--- src/rtl/counter_arbiter_if.sv ---
// Request/grant bus between two counter requesters and the counter_arbiter.
interface counter_arbiter_if #(
  parameter int COUNT_W = 8,
  parameter int STEP_W  = 4
);
  logic [1:0]         req;
  logic [1:0]         dir;
  logic [STEP_W-1:0]  step0;
  logic [STEP_W-1:0]  step1;
  logic               clr;
  logic [1:0]         gnt;
  logic [COUNT_W-1:0] count;
  logic               sat;
  logic               busy;

  modport master (
    output req, dir, step0, step1, clr,
    input  gnt, count, sat, busy
  );

  modport slave (
    input  req, dir, step0, step1, clr,
    output gnt, count, sat, busy
  );
endinterface

--- src/rtl/counter_arbiter.sv ---
// Round-robin arbiter applying saturating inc/dec updates to a shared counter
// bounded to [0, MAX_COUNT]. Define COUNTER_ARB_SVA_EN to compile in the embedded assertions.
module counter_arbiter #(
  parameter int COUNT_W   = 8,
  parameter int MAX_COUNT = 100,
  parameter int STEP_W    = 4
) (
  input  logic            clk,
  input  logic            reset_n,
  counter_arbiter_if.slave bus
);

  localparam logic [COUNT_W:0]   MAX_X = (COUNT_W+1)'(MAX_COUNT);
  localparam logic [COUNT_W-1:0] MAX_C = COUNT_W'(MAX_COUNT);

  typedef enum logic {IDLE, GRANT} state_t;

  state_t             state;
  logic               ptr;
  logic [1:0]         gnt_q;
  logic [COUNT_W-1:0] count_q;
  logic               sat_q;
  logic               busy_q;

  logic               win;
  logic [STEP_W-1:0]  win_step;
  logic               win_dir;
  logic [COUNT_W:0]   upd;

  // Returns {clamped, next_count}; all arithmetic in COUNT_W+1 bits so the
  // increment overflow is visible before clamping.
  function automatic logic [COUNT_W:0] apply_step(
    input logic [COUNT_W-1:0] cur,
    input logic [STEP_W-1:0]  stp,
    input logic               up
  );
    logic [COUNT_W:0]   cur_x;
    logic [COUNT_W:0]   stp_x;
    logic [COUNT_W:0]   sum;
    logic [COUNT_W-1:0] diff;
    cur_x = {1'b0, cur};
    stp_x = {{(COUNT_W+1-STEP_W){1'b0}}, stp};
    sum   = cur_x + stp_x;
    diff  = cur - {{(COUNT_W-STEP_W){1'b0}}, stp};
    if (up) begin
      if (sum > MAX_X) return {1'b1, MAX_C};
      return {1'b0, sum[COUNT_W-1:0]};
    end
    if (stp_x > cur_x) return {1'b1, {COUNT_W{1'b0}}};
    return {1'b0, diff};
  endfunction

  // Prefer the requester not granted last; fall back to whoever is asking.
  always_comb begin
    win      = bus.req[~ptr] ? ~ptr : ptr;
    win_step = win ? bus.step1 : bus.step0;
    win_dir  = bus.dir[win];
    upd      = apply_step(count_q, win_step, win_dir);
  end

  always_ff @(posedge clk or negedge reset_n) begin
    if (!reset_n) begin
      state   <= IDLE;
      ptr     <= 1'b1;
      gnt_q   <= 2'b00;
      count_q <= '0;
      sat_q   <= 1'b0;
      busy_q  <= 1'b0;
    end else begin
      case (state)
        IDLE: begin
          if (bus.clr) begin
            count_q <= '0;
            gnt_q   <= 2'b00;
            sat_q   <= 1'b0;
            busy_q  <= 1'b0;
          end else if (|bus.req) begin
            gnt_q   <= win ? 2'b10 : 2'b01;
            count_q <= upd[COUNT_W-1:0];
            sat_q   <= upd[COUNT_W];
            ptr     <= win;
            busy_q  <= 1'b1;
            state   <= GRANT;
          end else begin
            gnt_q   <= 2'b00;
            sat_q   <= 1'b0;
            busy_q  <= 1'b0;
          end
        end
        GRANT: begin
          // The grant pulse always completes; clr only wipes the applied update.
          if (bus.clr) count_q <= '0;
          gnt_q  <= 2'b00;
          sat_q  <= 1'b0;
          busy_q <= 1'b0;
          state  <= IDLE;
        end
        default: state <= IDLE;
      endcase
    end
  end

  assign bus.gnt   = gnt_q;
  assign bus.count = count_q;
  assign bus.sat   = sat_q;
  assign bus.busy  = busy_q;

`ifdef COUNTER_ARB_SVA_EN
  a_count_max: assert property (@(posedge clk) disable iff (!reset_n)
    count_q <= MAX_C) else $error("count above MAX_COUNT");
  a_gnt_onehot: assert property (@(posedge clk) disable iff (!reset_n)
    $onehot0(gnt_q)) else $error("gnt not one-hot");
  a_gnt_gap: assert property (@(posedge clk) disable iff (!reset_n)
    |gnt_q |=> !(|gnt_q)) else $error("gnt high two cycles in a row");
  a_gnt0_req: assert property (@(posedge clk) disable iff (!reset_n)
    gnt_q[0] |-> $past(bus.req[0])) else $error("gnt[0] without req[0]");
  a_gnt1_req: assert property (@(posedge clk) disable iff (!reset_n)
    gnt_q[1] |-> $past(bus.req[1])) else $error("gnt[1] without req[1]");
  a_sat_gnt: assert property (@(posedge clk) disable iff (!reset_n)
    sat_q |-> |gnt_q) else $error("sat without gnt");
`else
  // Assertions excluded from this build.
`endif

endmodule
--- src/flat_wrapper.sv ---
// flat-port wrapper written by rule: the top's interface ports become plain ports
module counter_arbiter_flat 
#(
  parameter int COUNT_W   = 8,
  parameter int MAX_COUNT = 100,
  parameter int STEP_W    = 4
)
  (clk, reset_n, bus_req, bus_dir, bus_step0, bus_step1, bus_clr, bus_gnt, bus_count, bus_sat, bus_busy);
  counter_arbiter_if #(.COUNT_W(COUNT_W), .STEP_W(STEP_W)) bus_i ();
  input  logic clk;
  input  logic reset_n;
  input wire logic [$bits(bus_i.req)-1:0] bus_req;
  input wire logic [$bits(bus_i.dir)-1:0] bus_dir;
  input wire logic [$bits(bus_i.step0)-1:0] bus_step0;
  input wire logic [$bits(bus_i.step1)-1:0] bus_step1;
  input wire logic [$bits(bus_i.clr)-1:0] bus_clr;
  output wire logic [$bits(bus_i.gnt)-1:0] bus_gnt;
  output wire logic [$bits(bus_i.count)-1:0] bus_count;
  output wire logic [$bits(bus_i.sat)-1:0] bus_sat;
  output wire logic [$bits(bus_i.busy)-1:0] bus_busy;
  assign bus_i.req = bus_req;
  assign bus_i.dir = bus_dir;
  assign bus_i.step0 = bus_step0;
  assign bus_i.step1 = bus_step1;
  assign bus_i.clr = bus_clr;
  assign bus_gnt = bus_i.gnt;
  assign bus_count = bus_i.count;
  assign bus_sat = bus_i.sat;
  assign bus_busy = bus_i.busy;
  counter_arbiter #(.COUNT_W(COUNT_W), .MAX_COUNT(MAX_COUNT), .STEP_W(STEP_W)) u_core (.clk(clk), .reset_n(reset_n), .bus(bus_i));
endmodule
--- config.mk ---
export PLATFORM = ihp-sg13g2
export DESIGN_NAME = counter_arbiter_flat
export DESIGN_NICKNAME = d
export VERILOG_FILES = /design/src/rtl/counter_arbiter_if.sv /design/src/rtl/counter_arbiter.sv /design/src/flat_wrapper.sv
export SDC_FILE = /design/constraint.sdc
export NUM_CORES = 1
export LEC_CHECK = 0
export ABC_CLOCK_PERIOD_IN_PS = 1500
export BUFFER_PORTS_ARGS = -buffer_cell sg13g2_buf_2
export CORE_ASPECT_RATIO = 0.8
export CORE_MARGIN = 24
export CORE_UTILIZATION = 25
export CTS_BUF_LIST = sg13g2_buf_16
export DETAILED_ROUTE_END_ITERATION = 8
export PLACE_DENSITY_LB_ADDON = 0.08
export SLEW_MARGIN = 20
export SYNTH_ARGS = -nofsm -noshare
export SYNTH_HDL_FRONTEND = slang
export SYNTH_SLANG_ARGS = --single-unit
--- constraint.sdc ---
create_clock -name clk -period 1.5 [get_ports clk]
set_input_delay 0.225 -clock clk [delete_from_list [all_inputs] [get_ports clk]]
set_output_delay 0.225 -clock clk [all_outputs]
set_load 0.02 [all_outputs]
# Word level (Yosys, flattened, before mapping)
# Cells that the tools add are included.
totals:
  regBits: 13
  latchBits: 0
  ram_bits: 0
  mem_bits_ro: 0
  in_bits: 15
  memories: 0
classes:
  n_addsub: 2
  mul: 0
  div: 0
  magnitude_cmp: 4
  eq_ne: 2
  shift: 0
  mux: 31
  n_bitwise: 3
  reduce_logical: 3
ops:
  columns: ["op", "count"]
  rows:
  - ["9-bit two-way mux", 6]
  - ["8-bit two-way mux", 3]
  - ["8-bit one-hot mux with 2 select lines", 1]
  - ["1-bit two-way mux", 14]
  - ["8-bit by 4-bit adder with 9-bit output", 1]
  - ["9-bit by 7-bit > comparator with 1-bit output, second input constant", 1]
  - ["4-bit by 8-bit > comparator with 1-bit output", 1]
  - ["8-bit by 4-bit subtractor with 8-bit output", 1]
  - ["2-bit two-way mux", 3]
  - ["1-bit by 2-bit < comparator with 1-bit output, second input constant", 2]
  - ["4-bit two-way mux", 1]
  - ["1-bit one-hot mux with 2 select lines", 2]
  - ["2-bit one-hot mux with 2 select lines", 1]
  - ["3-bit by 2-bit inequality test with 1-bit output, second input constant", 1]
  - ["1-bit NOT", 3]
  - ["3-bit AND reduction", 1]
  - ["2-bit inequality test, second input constant", 1]
  - ["2-bit AND reduction", 1]
  - ["2-bit OR reduction", 1]

# Logic depth before layout (Yosys ltp)
# Gate-level depths: netlist (run 1).
logic_depth:
  depth_word: 17
  depth_mapped: 11

# Worst setup path before layout (run 1)
# OpenSTA, ideal clock, no wires.
synth_path:
  kind: "flip-flop to flip-flop"
  startpoint: "reg u_core.count_q[0] (netlist: u_core.bus.count[0])"
  endpoint: "reg u_core.count_q[2] (netlist: u_core.bus.count[2])"
  arrival_time_ns: 1.528
  path_slack_ns: -0.166
  stages_incl_launch_ff: 10
  path_buffers: 1
  period_less_slack_ns: 1.666
  cell_sequence: "dfrbpq_1 -> buf_1 -> nand4_1 -> and4_1 -> a221oi_1 -> and3_2 -> nor2b_2 -> or4_1 -> nand3_1 -> a221oi_1"
synth_between:
  elab_chain_cells: 12
  word_cells_on_any_way: 16
  classes_between: "2 x add/sub; 2 x order compare; 12 x mux"
synth_rtl:
  columns: ["item", "line_no", "source"]
  rows:
  - ["start: declaration", "counter_arbiter.sv:21", "logic [COUNT_W-1:0] count_q;"]
  - ["start signal: assignment", "counter_arbiter.sv:79", "count_q <= upd[COUNT_W-1:0];"]
  - ["8-bit by 4-bit adder with 9-bit output", "counter_arbiter.sv:43", "sum = cur_x + stp_x;"]
  - ["9-bit by 7-bit > comparator with 1-bit output", "counter_arbiter.sv:46", "if (sum > MAX_X) return {1'b1, MAX_C};"]
  - ["1-bit two-way mux", "counter_arbiter.sv:46", null]
  - ["1-bit two-way mux", "counter_arbiter.sv:45", "if (up) begin"]
  - ["9-bit two-way mux", "counter_arbiter.sv:47", "return {1'b0, sum[COUNT_W-1:0]};"]
  - ["9-bit two-way mux", "counter_arbiter.sv:45", null]
  - ["9-bit two-way mux", "counter_arbiter.sv:49", "if (stp_x > cur_x) return {1'b1, {COUNT_W{1'b0}}};"]
  - ["9-bit two-way mux", "counter_arbiter.sv:50", "return {1'b0, diff};"]
  - ["9-bit two-way mux *", "counter_arbiter.sv:49", null]
  - ["8-bit two-way mux *", "counter_arbiter.sv:77", "end else if (|bus.req) begin"]
  - ["8-bit two-way mux *", "counter_arbiter.sv:72", "if (bus.clr) begin"]
  - ["8-bit one-hot mux with 2 select lines *", "counter_arbiter.sv:70", "case (state)"]
# Mark *: on every way between the ends. The rest lies on a longest branch, timed or not. The select of a mux whose other input is x is not followed.
# A chain may end at the register's enable or synchronous reset.

# Final worst setup path (run 1)
layout_path:
  startpoint: "reg u_core.ptr"
  endpoint: "reg u_core.count_q[5] (netlist: u_core.bus.count[5])"
layout_between:
  elab_chain_cells: 16
  word_cells_on_any_way: 24
  classes_between: "2 x add/sub; 2 x order compare; 19 x mux; 1 x bitwise"
layout_rtl:
  columns: ["item", "line_no", "source"]
  rows:
  - ["start: declaration", "counter_arbiter.sv:19", "logic ptr;"]
  - ["start signal: assignment", "counter_arbiter.sv:81", "ptr <= win;"]
  - ["1-bit two-way mux (not written as such) (2 in a row)", "counter_arbiter.sv:55", "win = bus.req[~ptr] ? ~ptr : ptr;"]
  - ["1-bit two-way mux *", "counter_arbiter.sv:55", null]
  - ["4-bit two-way mux", "counter_arbiter.sv:56", "win_step = win ? bus.step1 : bus.step0;"]
  - ["8-bit by 4-bit adder with 9-bit output", "counter_arbiter.sv:43", null]
  - ["9-bit by 7-bit > comparator with 1-bit output", "counter_arbiter.sv:46", null]
  - ["1-bit two-way mux", "counter_arbiter.sv:46", null]
  - ["1-bit two-way mux", "counter_arbiter.sv:45", null]
  - ["9-bit two-way mux", "counter_arbiter.sv:47", null]
  - ["9-bit two-way mux", "counter_arbiter.sv:45", null]
  - ["9-bit two-way mux", "counter_arbiter.sv:49", null]
  - ["9-bit two-way mux", "counter_arbiter.sv:50", null]
  - ["9-bit two-way mux *", "counter_arbiter.sv:49", null]
  - ["8-bit two-way mux *", "counter_arbiter.sv:77", null]
  - ["8-bit two-way mux *", "counter_arbiter.sv:72", null]
  - ["8-bit one-hot mux with 2 select lines *", "counter_arbiter.sv:70", null]
# Marked as above.

==> results.txt, run 1 <==
The run finished, with violations left. The final reports fail on negative setup slack. The count of TritonRoute iterations in the first routing pass is 4. The areal power density over the cells came out at 485 nW/um2. The worst pin sits at a relative slew slack of 90.6%. The hold buffer count at cts is 0. The root buffer cell chosen for the clock tree is sg13g2_buf_16. Setup repair after global routing could not meet its margin everywhere. The DRC violation count after routing is 0. The leakage power is 391 nW. In this design, the stage delay of the slowest critical-path cell is 0.22 ns. The area overhead of the layout relative to synthesis came out at 48.6%. The worst setup path is captured at a flip-flop. The portion of total power attributed to the clock network came out at 21.5%. The antenna diode instance count is 0.

The number of standard-cell rows in the floorplan is 23. For the worst-skew pair, the clock arrives at the later sink with an insertion delay of 0.12 ns. 27 I/O pins were placed. The highest achievable clock rate came out at 0.566 GHz.

The startpoint identified for the worst register-to-register timing path is u_core.ptr$_DFFE_PN1P_. The max-cap check violation count is 0. The die span in y came out at 139 um.

Summed over all failing endpoints, the final setup total negative slack is -1.90 ns. The number of H-tree levels is 1. The category of the worst setup path launch point is a flip-flop.

The part of the total power dissipated in sequential elements is 29.5%. Ranked by instance count, the synthesized netlist is headed by sg13g2_o21ai_1 (31), sg13g2_a21oi_1 (23), sg13g2_nand2_1 (16), sg13g2_nor2_1 (16), sg13g2_nand3_1 (14). After synthesis, the share of cell area in mux cells is 0%. The number of instances in the synthesized netlist is 210. Net switching is 34.0% of the power. Summed over all nets, the half-perimeter wirelength after detailed placement is 6390 um. The synthesized netlist occupies a cell area of 2570 um2. The area inside the core boundary is 9850 um2. The post-route clock skew came out at 0.00148 ns. The internal reg-to-reg setup slack came out at -0.27 ns. The combinational family with the most area after synthesis is simple AND/OR/NAND/NOR gates. The final layout net count came out at 355. The count of buffers from port buffering is 26. Summing the areas of all compound-gate instances in the mapped netlist gives 25.5% of the synthesized area. The net switching power figure is 0.629 mW. In this run the worst hold path is classified as input pin to async pin. The netlist uses 31 different library cells.

The transition time at the pin with the least slew margin came out at 0.235 ns. The first routing iteration left 119 violations. The initial antenna violation count came to 0.

The worst hold margin is 0.325 ns. The number of pins with negative max-slew slack in the final report is 0. The most common cell in the netlist is sg13g2_o21ai_1. Yosys attributes the largest share of cell area to sg13g2_dfrbpq_1 (25%), sg13g2_o21ai_1 (11%), sg13g2_a21oi_1 (8.1%). The net count after synthesis came out at 225. The count of final hold-check violations came to 0. The largest voltage drop on the vdd net came out at 0.00625 V.

Of the total synthesized cell area, the portion taken by XOR and XNOR cells is 1.13%. From left edge to right edge, the die measures 161 um. The number of cells on the worst reg-to-reg path came out at 13. Data on the critical path arrives at its endpoint at 1.75 ns. For this run, the leading register cell type out of synthesis is sg13g2_dfrbpq_1. The total clock buffers created by CTS came out at 3.

Summed over all instances, the cell type with the most area after synthesis is sg13g2_dfrbpq_1. For this configuration, the core starts out at a cell density of 26.1%. The max-fanout violation count is 0. The congestion estimate from routability-driven global placement came to 0.475.

Among all stages on the critical path, the largest delay is contributed by sg13g2_and4_1. Of the post-synthesis cell area, the dominant cell type holds 24.8%. The final global-route overflow total came out at 0. The critical path data required time is 1.48 ns. Walking the worst path, the cells encountered are buf_1 > nor2b_2 > o21ai_1 > and4_1 > buf_2 > o21ai_1 > buf_2 > and3_2 > buf_2 > a221oi_1 > or3_1 > o21ai_1 > a221oi_1. The time the final worst path needs with I/O delays and setup came out at 1.77 ns. The synthesized design contains 13 register bits. Summed over all layers, the routed wires come to 7790 um. The number of failing setup endpoints in the final timing report is 9. The post-layout worst setup margin came out at -0.268 ns. The number of global-route vias before repair came out at 2103. The die outline area is 22400 um2. The vias after detailed routing is 1971. The combinational cell fraction of total power is 49.0%. After detailed routing, the average wire length per cell comes to 23.0 um.

The count of nets left with antenna violations once routing finished came out at 0. After clock tree synthesis, the clock-pin slew on the worst setup and hold paths is 0.02 ns. The clock net sink count came out at 13. In the routed layout, each cell is associated on average with a via count of 5.81. Global routing used 4.87% of the available tracks. Of all nets on the critical path, the largest fanout is 5.

By startpoint and endpoint, the worst setup path is classified as flip-flop to flip-flop. The CTS tree is done. The maximum clock path buffer count is 2. The share of the yosys chip area belonging to registers came out at 24.8%. The maximum number of pins on one net before global-route repair came out at 9. The endpoint identified for the worst register-to-register timing path is u_core.bus.count[5]$_DFFE_PN0P_.

For this run, the number of Yosys warnings is 1. The post-synthesis simple-gate area fraction is 42.7%. The cell internal power dissipation came out at 1.22 mW. Of the cells placed in the final design, the portion with a size suffix greater than 1 is 21.8%.

The part of the cycle the worst path needs came out at 118%. The tap cell instance count came out at 0. The per-instance average area after synthesis is 12.2 um2. The first global-routing pass estimated 12700 um of wire.
==> logic make-up after synthesis <==
family,count (synthesis)
and+or+nand+nor,112
xor gates and xnor gates,2
AOI/OAI and AO/OA,66
buffers and inverters,17
DFF,13
==> routing by layer <==
metal,vias up,wire length [um],GRT usage [%]
Metal5,-,29,0
Metal4,2,162,0.320
Metal1,1049,-,-
Metal2,898,3710,10.2
Metal3,22,3890,9.04
==> through the flow <==
stage          utilization (%)  instance area (um2)  instances  total power [mW]  setup slack (ns)
2_1_floorplan                -                 2590        210              1.01            -0.109
3_3_place_gp              34.4                 3390        312              1.35            -0.399
3_5_place_dp              34.4                 3390        312              1.34            -0.359
4_1_cts                   38.0                 3750        332              1.83            -0.218
5_1_grt                   38.8                 3820        339              1.99            -0.434
6_report                  38.8                 3820        339              1.85            -0.268
==> sequential cells by signal, indices dropped and copies added (netlist names) <==
name	flops
u_core.bus.count	8
u_core.bus.sat	1
u_core.ptr	1
u_core.state	1
u_core.bus.gnt	2
==> worst max-delay path, delay by kind of cell (launching register included) <==
family | cells | cell delay, ns
buf+inv | 4 | 0.35
simple gates | 4 | 0.52
flops | 1 | 0.20
compound gates | 5 | 0.55
==> area by class of cell <==
class                           instances  area [um2]
Clock inverter                          1        5.44
Inverter                                8        43.5
Clock buffer                            3         136
Multi-Input combinational cell        180        1900
Timing Repair Buffer                  134        1090
Sequential cell                        13         639
Fill cell                             677        6030
==> placed cells by master, fill, tap and decap left out, types with 5 or more instances in the layout <==
cell             count
sg13g2_and4_1        6
sg13g2_dfrbpq_1     12
sg13g2_nand3_1      14
sg13g2_or2_1         6
sg13g2_buf_2        41
sg13g2_buf_1        89
sg13g2_nand2_1      14
sg13g2_nand4_1       8
sg13g2_a221oi_1      8
sg13g2_nor2b_1       5
sg13g2_o21ai_1      31
sg13g2_a21oi_2       6
sg13g2_nand2b_1      5
sg13g2_nor3_1        6
sg13g2_a21oi_1      17
sg13g2_inv_1         9
sg13g2_nor4_2        6
sg13g2_nor2_1       14
sg13g2_and2_1        5
==> power groups by stage <==
| stage | clock network (mW) | logic, mW | registers, mW |
|---|---|---|---|
| finish | 0.399 | 0.907 | 0.547 |
| global route | 0.424 | 1.02 | 0.552 |
| CTS | 0.407 | 0.874 | 0.549 |
| detailed placement | 0 | 0.784 | 0.551 |
| global placement | 0 | 0.797 | 0.551 |
| floorplan | 0 | 0.444 | 0.567 |
==> how the worst max path moves through the flow <==
stage                                 from                               to  cells past startpoint
finish              u_core.ptr$_DFFE_PN1P_  u_core.bus.count[5]$_DFFE_PN0P_                     13
global route        u_core.ptr$_DFFE_PN1P_  u_core.bus.count[4]$_DFFE_PN0P_                     14
CTS                 u_core.ptr$_DFFE_PN1P_  u_core.bus.count[5]$_DFFE_PN0P_                     13
detailed placement              bus_req[1]  u_core.bus.count[2]$_DFFE_PN0P_                     12
global placement                bus_req[1]  u_core.bus.count[4]$_DFFE_PN0P_                     13
floorplan                       bus_req[0]  u_core.bus.count[2]$_DFFE_PN0P_                     10
==> what timing repair did <==
| item | CTS | global route |
|---|---|---|
| hold endpoints to repair | 0 | 0 |
| pin swaps | 28 | 19 |
| resized for setup | 18 | 5 |
| setup endpoints to repair | 9 | 9 |
| setup buffers | 16 | 8 |
(Power assumes the default switching activity.)
==> inputs of run 2 (changes only) <==
CORE_ASPECT_RATIO = 1.25   (was 0.8)
CORE_UTILIZATION = 52   (was 25)
GPL_TIMING_DRIVEN = 0   (was default)
==> results.txt, run 2 (synthesis gave the netlist of run 1 again) <==
Once placement completed, the tool counted placed cells totaling 246. The clock net sink count came out at 13. The startpoint identified for the worst register-to-register timing path is u_core.ptr$_DFFE_PN1P_. The floorplan die width is 111 um.

The area overhead of the layout relative to synthesis is 38.0%. The wire length of the first global-routing pass came out at 11400 um. The most critical setup path has its startpoint at u_core.ptr$_DFFE_PN1P_. The maximum number of pins on one net before global-route repair is 9. Dividing the detail-routed wire length by the instance count gives 26.9 um. The largest voltage drop on the vdd net is 0.00458 V. The number of global-route vias before repair came out at 1805. The worst max-slew margin expressed relative to the limit came out at 85.6%. The highest achievable clock rate came out at 0.503 GHz. The detailed placer's ending HPWL is 5470 um. The area inside the core boundary came out at 4750 um2. The fraction of layout instances using a drive strength above 1 came out at 26.0%. CTS placed an instance of sg13g2_buf_16 at the clock tree root. The clock-pin slew on the worst setup and hold paths is 0.02 ns. After detailed routing, the number of vias per cell comes to 7.16. The latest clock arrival within the worst-skew pair is 0.12 ns.

The post-layout utilization of the core came out at 74.7%. In this run the worst hold path is classified as input pin to flip-flop. The critical path endpoint category is a flip-flop. The worst setup path is launched from a flip-flop. Setup repair after global routing could not meet its margin everywhere. The count of final hold-check violations came out at 0. The placed instance area is 2900 um2.

Buffers inserted during clock tree synthesis total 3. The worst endpoint data arrival time is 1.98 ns. The vias after detailed routing is 2040. The number of antenna diodes in the final layout is 0. Once the floorplan was initialized, standard cells occupied 54.1% of the core. The worst setup path is of the flip-flop to flip-flop kind.

The top cell types in the final layout, fill and taps aside, are sg13g2_buf_1 (38), sg13g2_buf_2 (33), sg13g2_o21ai_1 (31). The initial antenna violation count is 0. The critical path data required time came out at 1.49 ns. After detailed routing, the Metal3 layer carries 2750 um of wire. The leakage power is 97.2 nW.

The endpoint identified for the worst register-to-register timing path is u_core.bus.count[3]$_DFFE_PN0P_. The number of cells on the worst reg-to-reg path is 13. The die outline area is 14000 um2. The number of standard-cell rows in the floorplan is 20. TritonCTS built the clock tree. The post-layout worst setup margin is -0.487 ns. The Metal4 wirelength from detailed routing came out at 1090 um.

The number of pins with negative max-slew slack in the final report came out at 0. The areal power density over the cells came out at 510 nW/um2. The final layout net count came out at 301. For this floorplan the total number of well-tap instances is 0. The final global-route overflow total is 0. The total I/O pin count is 27.

Once detail routing completed, the nets flagged for antenna violations numbered 0. The worst hold margin is 0.263 ns. The run finished, with violations left. CTS built an H-tree with a depth of 1. In the routed design, unresolved DRC markers number 0. The post-route clock skew is 0.00103 ns.

The part of the cycle the worst path needs came out at 132%. Setup violations remaining at the end of the flow were counted as 9. The finished cells cover 3550 um2. The placer congestion estimate came out at 0.500. The leading cell type in the layout, fill and taps excluded is sg13g2_buf_1. The time the final worst path needs with I/O delays and setup is 1.99 ns.

Max-cap violations in this run came to 0. The first detailed-routing pass ran for 4 iterations. The max-fanout violation count is 0. The biggest fanout along the worst timing path came out at 5. The register with the most flip-flops in the layout has 8 of them. The die is 127 um tall. The internal reg-to-reg setup slack is -0.49 ns. In this run the worst setup path terminates at u_core.bus.count[3]$_DFFE_PN0P_. Excluding fillers, the count of instances in the completed layout stands at 285. The number of violations reported at the end of detailed-routing iteration 0 is 165.

After detailed routing, the wire length on Metal2 is 3850 um. The global-route usage over all layers is 7.23%. In this run the tool buffered the top-level ports with 25 buffer cells.

The final layout contains routed wiring with a total length of 7680 um. The transition time at the pin with the least slew margin is 0.361 ns. The checks that failed: negative setup slack. The hold buffer count at cts is 0. No sink is reached through more buffers than the 2 on the longest clock path.
-- run 2: cell types whose count changed in the layout (fill, tap and decap cells not counted), moves of 2 or more --
cell           change
sg13g2_buf_1      -51
sg13g2_buf_2       -8
sg13g2_buf_8       +3
sg13g2_buf_16      +2
sg13g2_nor2_1      -2
sg13g2_nor2_2      +2
-- run 2: area by class of cell --
cell class	count	area, um2
multi-input cells	180	1910
repair buffers	73	749
plain buffers	7	63.5
fillers	245	1200
clock inverters	1	5.44
flip-flops and latches	13	640
clock buffers	3	136
inverters	8	43.5
-- run 2: per-layer routing --
| layer | global-route usage (%) | part of all wire, % |
|---|---|---|
| Metal2 | 20.6 | 50 |
| Metal3 | 8.80 | 36 |
| Metal4 | 1.31 | 14 |
| Metal5 | 0 | 0 |
-- run 2: metrics by stage --
stage	worst slack, ns	TNS [ns]	total power [mW]
after global routing	-0.598	-4.59	1.90
after detailed placement	-0.675	-5.28	1.20
after global placement	-0.428	-3.21	1.16
final	-0.487	-3.56	1.81
after CTS	-0.349	-2.38	1.72
after floorplan	-0.109	-0.539	1.01
-- run 2: where the power goes --
| part | total, mW | internal [mW] | switching [mW] |
|---|---|---|---|
| Clock | 0.394 | 0.293 | 0.101 |
| Combinational | 0.865 | 0.377 | 0.488 |
| Sequential | 0.550 | 0.524 | 0.0266 |
| Total | 1.81 | 1.19 | 0.615 |
-- run 2: what timing repair did --
action,in CTS,in global routing
pin swaps,23,18
endpoints found under the hold margin,0,0
setup buffers,27,12
setup endpoints to repair,9,9
resized for setup,28,13
-- run 2: worst min-delay path by stage --
stage / endpoint / cells past startpoint / slack [ns] / from
2_1_floorplan: u_core.bus.count[0]$_DFFE_PN0P_ / 0 / 0.32 / reset_n
3_3_place_gp: u_core.bus.count[7]$_DFFE_PN0P_ / 2 / 0.32 / u_core.bus.count[7]$_DFFE_PN0P_
3_5_place_dp: u_core.bus.count[7]$_DFFE_PN0P_ / 2 / 0.33 / u_core.bus.count[7]$_DFFE_PN0P_
4_1_cts: u_core.bus.count[5]$_DFFE_PN0P_ / 2 / 0.26 / bus_clr
5_1_grt: u_core.bus.count[5]$_DFFE_PN0P_ / 2 / 0.27 / bus_clr
6_report: u_core.bus.count[5]$_DFFE_PN0P_ / 2 / 0.26 / bus_clr
-- run 2: critical path, cell delays in order (launching register included) --
cell and delay [ns]:
sg13g2_dfrbpq_2 0.20, sg13g2_nand2b_2 0.14, sg13g2_buf_2 0.10, sg13g2_nand4_1 0.07, sg13g2_buf_1 0.09, sg13g2_nand4_1 0.16, sg13g2_a221oi_1 0.27, sg13g2_nor2_2 0.10
sg13g2_a221oi_1 0.24, sg13g2_buf_1 0.15, sg13g2_nor4_2 0.04, sg13g2_buf_2 0.11, sg13g2_o21ai_1 0.10, sg13g2_a21oi_1 0.08
==> inputs of run 3 (changes only) <==
CELL_PAD_IN_SITES_DETAIL_PLACEMENT = 1   (was default)
CELL_PAD_IN_SITES_GLOBAL_PLACEMENT = 1   (was default)
CORE_UTILIZATION = 39   (was 52)
==> results.txt, run 3 (synthesis gave the netlist of run 1 again) <==
Global routing finished with a remaining overflow of 0. The highest achievable clock rate came out at 0.508 GHz. On the worst path, the slowest cell contributes a delay of 0.22 ns. In this run the most critical hold path is launched from bus_clr.

The critical path endpoint category is a flip-flop. The number of routed nets with antenna violations came out at 0. The routed layout has 2212 vias. Summed over all failing endpoints, the final setup total negative slack is -3.43 ns.

Walking the worst path, the cells encountered are nor2b_2 > buf_16 > o21ai_1 > nand3_1 > buf_1 > buf_1 > buf_1 > buf_1 > buf_1 > buf_1 > buf_1 > buf_1 > buf_1 > buf_1 > buf_1 > buf_1 > buf_1 > nand3_1 > a21oi_2. The floorplan die width came out at 121 um. The register area is 639 um2. After detailed routing, the average wire length per cell comes to 30.2 um. The worst hold path cell count is 4. Broken down by cell family, the worst path's largest delay share belongs to buffers and inverters.

Along the worst path, the maximum fanout reaches 5. Subtracting the final worst setup slack from the clock period gives 1.97 ns. The longest clock path from root to sink contains 2 buffers. The clock net sink count came out at 13. The area taken by multi-input logic gates came out at 1900 um2. The die outline area is 16700 um2. The final layout net count came out at 335. The die span in y came out at 139 um. The slowest library cell on the worst path is sg13g2_dfrbpq_2. In the routed layout, each cell is associated on average with a via count of 6.93.

The latest clock arrival within the worst-skew pair came out at 0.12 ns. The number of H-tree levels came out at 1. The tool flagged a number of max-cap violations equal to 0.

The post-layout worst setup margin came out at -0.470 ns. The initial utilization of the core area, before any placement, comes to 40.8%. The count of buffer and inverter cells on the critical path is 14.

The run finished, with violations left. The root buffer cell chosen for the clock tree is sg13g2_buf_16. Dividing the final minimum period by the clock period gives 131%. The endpoint identified for the worst register-to-register timing path is u_core.bus.count[0]$_DFFE_PN0P_. The areal power density over the cells is 514 nW/um2. The leakage power came out at 142 nW. The number of failing setup endpoints in the final timing report came out at 9.

The first global-routing pass estimated 14100 um of wire. In this run the worst hold path is classified as input pin to flip-flop. Clock skew on the completed layout was measured at 0.00133 ns. For flop-to-flop paths, the worst setup slack is -0.47 ns. The number of cells on the worst reg-to-reg path is 19.

The Metal4 wirelength from detailed routing came out at 959 um. The maximum number of pins on one net before global-route repair came out at 9. The library cells used most frequently in the layout, excluding fill and tap cells, are sg13g2_buf_1 (69), sg13g2_buf_2 (38), sg13g2_o21ai_1 (31).

0 antenna diodes ended up in the layout. The register with the most flip-flops in the layout has 8 of them. Among the stages of the critical path, the cell type that occurs most often is sg13g2_buf_1.

The capture endpoint of the worst hold path is u_core.bus.count[0]$_DFFE_PN0P_. The max-fanout violation count is 0. The number of violations reported at the end of detailed-routing iteration 0 is 221. The area inside the core boundary came out at 6300 um2.

By startpoint and endpoint, the worst setup path is classified as flip-flop to flip-flop. The count of buffers from port buffering came out at 25. The DRC violation count after routing came out at 0. Data on the critical path is required at its endpoint by 1.49 ns. The Metal3 wire length is 3530 um. The largest voltage drop on the vdd net came out at 0.0167 V. The worst endpoint data arrival time is 1.96 ns. The number of pins with negative max-slew slack in the final report came out at 0. The leading cell type in the layout, fill and taps excluded is sg13g2_buf_1. Global routing consumed, over all layers together, 7.41% of the routing resources. The number of standard-cell rows in the floorplan came out at 23. The worst setup path is launched from a flip-flop. The total clock buffers created by CTS came out at 3. Setup repair after global routing could not meet its margin everywhere. The wire-length estimate of the detail-placed layout is 6260 um. The checks that failed: negative setup slack. The worst pin sits at a relative slew slack of 83.7%. The count of final hold-check violations is 0. The worst register-to-register path begins at u_core.ptr$_DFFE_PN1P_. The clock-pin slew on the worst setup and hold paths is 0.02 ns. The fraction of layout instances using a drive strength above 1 came out at 23.8%. The detailed router put a total of 5140 um of wire on Metal2. The transition time at the pin with the least slew margin came out at 0.408 ns. At the end of routability-driven placement, the weighted congestion stood at 0.483.

The tap cell instance count came out at 0. The pre-antenna-repair detailed-routing pass consisted of 4 iterations. The total of fill cells in the finished design is 489.

In this run the count of I/O pins placed on the die edge is 27. The CTS tree is done. The worst hold margin is 0.339 ns.

The area overhead of the layout relative to synthesis is 47.2%. The initial antenna violation count was 0. Wires add up to 9630 um.

The number of global-route vias before repair is 2080.
## run 3: worst max path at each step
| stage | cells after the start | end | startpoint | slack, ns |
|---|---|---|---|---|
| final | 19 | u_core.bus.count[0]$_DFFE_PN0P_ | u_core.ptr$_DFFE_PN1P_ | -0.47 |
| after global routing | 19 | u_core.bus.count[0]$_DFFE_PN0P_ | u_core.ptr$_DFFE_PN1P_ | -0.59 |
| after CTS | 11 | u_core.bus.count[5]$_DFFE_PN0P_ | u_core.ptr$_DFFE_PN1P_ | -0.32 |
| after detailed placement | 12 | u_core.bus.count[3]$_DFFE_PN0P_ | bus_req[0] | -0.70 |
| after global placement | 11 | u_core.bus.count[3]$_DFFE_PN0P_ | bus_req[0] | -0.49 |
| after floorplan | 10 | u_core.bus.count[2]$_DFFE_PN0P_ | bus_req[0] | -0.11 |
## run 3: area by class of cell
class / instances / share of cell area (%)
inverter: 8 / 1.20
clock inverter: 1 / 0.144
timing repair buffer: 107 / 25.9
sequential: 13 / 16.9
multi-input combinational: 180 / 50.2
buffer: 7 / 2.06
clock buffer: 3 / 3.60
## run 3: what timing repair did
action                                 4_1_cts  5_1_grt
hold buffers                                 0        0
setup endpoints to repair                    9        9
resized for setup                           38        6
gates cloned                                 0        0
endpoints found under the hold margin        0        0
pin swaps                                   33       20
setup buffers                               63       16
## run 3: routing by layer
metal,GRT usage [%],part of all wire [%],up-vias
Metal1,-,-,1015
Metal2,20.6,53,1062
Metal5,0,0,-
Metal4,0.521,10,0
Metal3,9.74,37,135
## run 3: stage by stage
step                      total power, mW  utilization [%]  setup WS [ns]  area (um2)  instances
after CTS                            1.84             58.0         -0.318        3650        303
after global routing                 2.04             60.1         -0.592        3780        319
final                                1.94             60.1         -0.470        3780        319
after detailed placement             1.22             46.0         -0.697        2900        246
after global placement               1.18             44.8         -0.491        2820        235
after floorplan                      1.01                -         -0.109        2590        210
## run 3: tightest hold or removal path: stages
cell	delay, ns
sg13g2_buf_1	0.07
sg13g2_a21oi_1	0.04
sg13g2_nand3_1	0.05
sg13g2_a21oi_2	0.03
## run 3: where the power goes
part | switching [mW] | internal, mW
clock network | 0.105 | 0.293
logic | 0.562 | 0.432
registers | 0.0292 | 0.523
total | 0.696 | 1.25
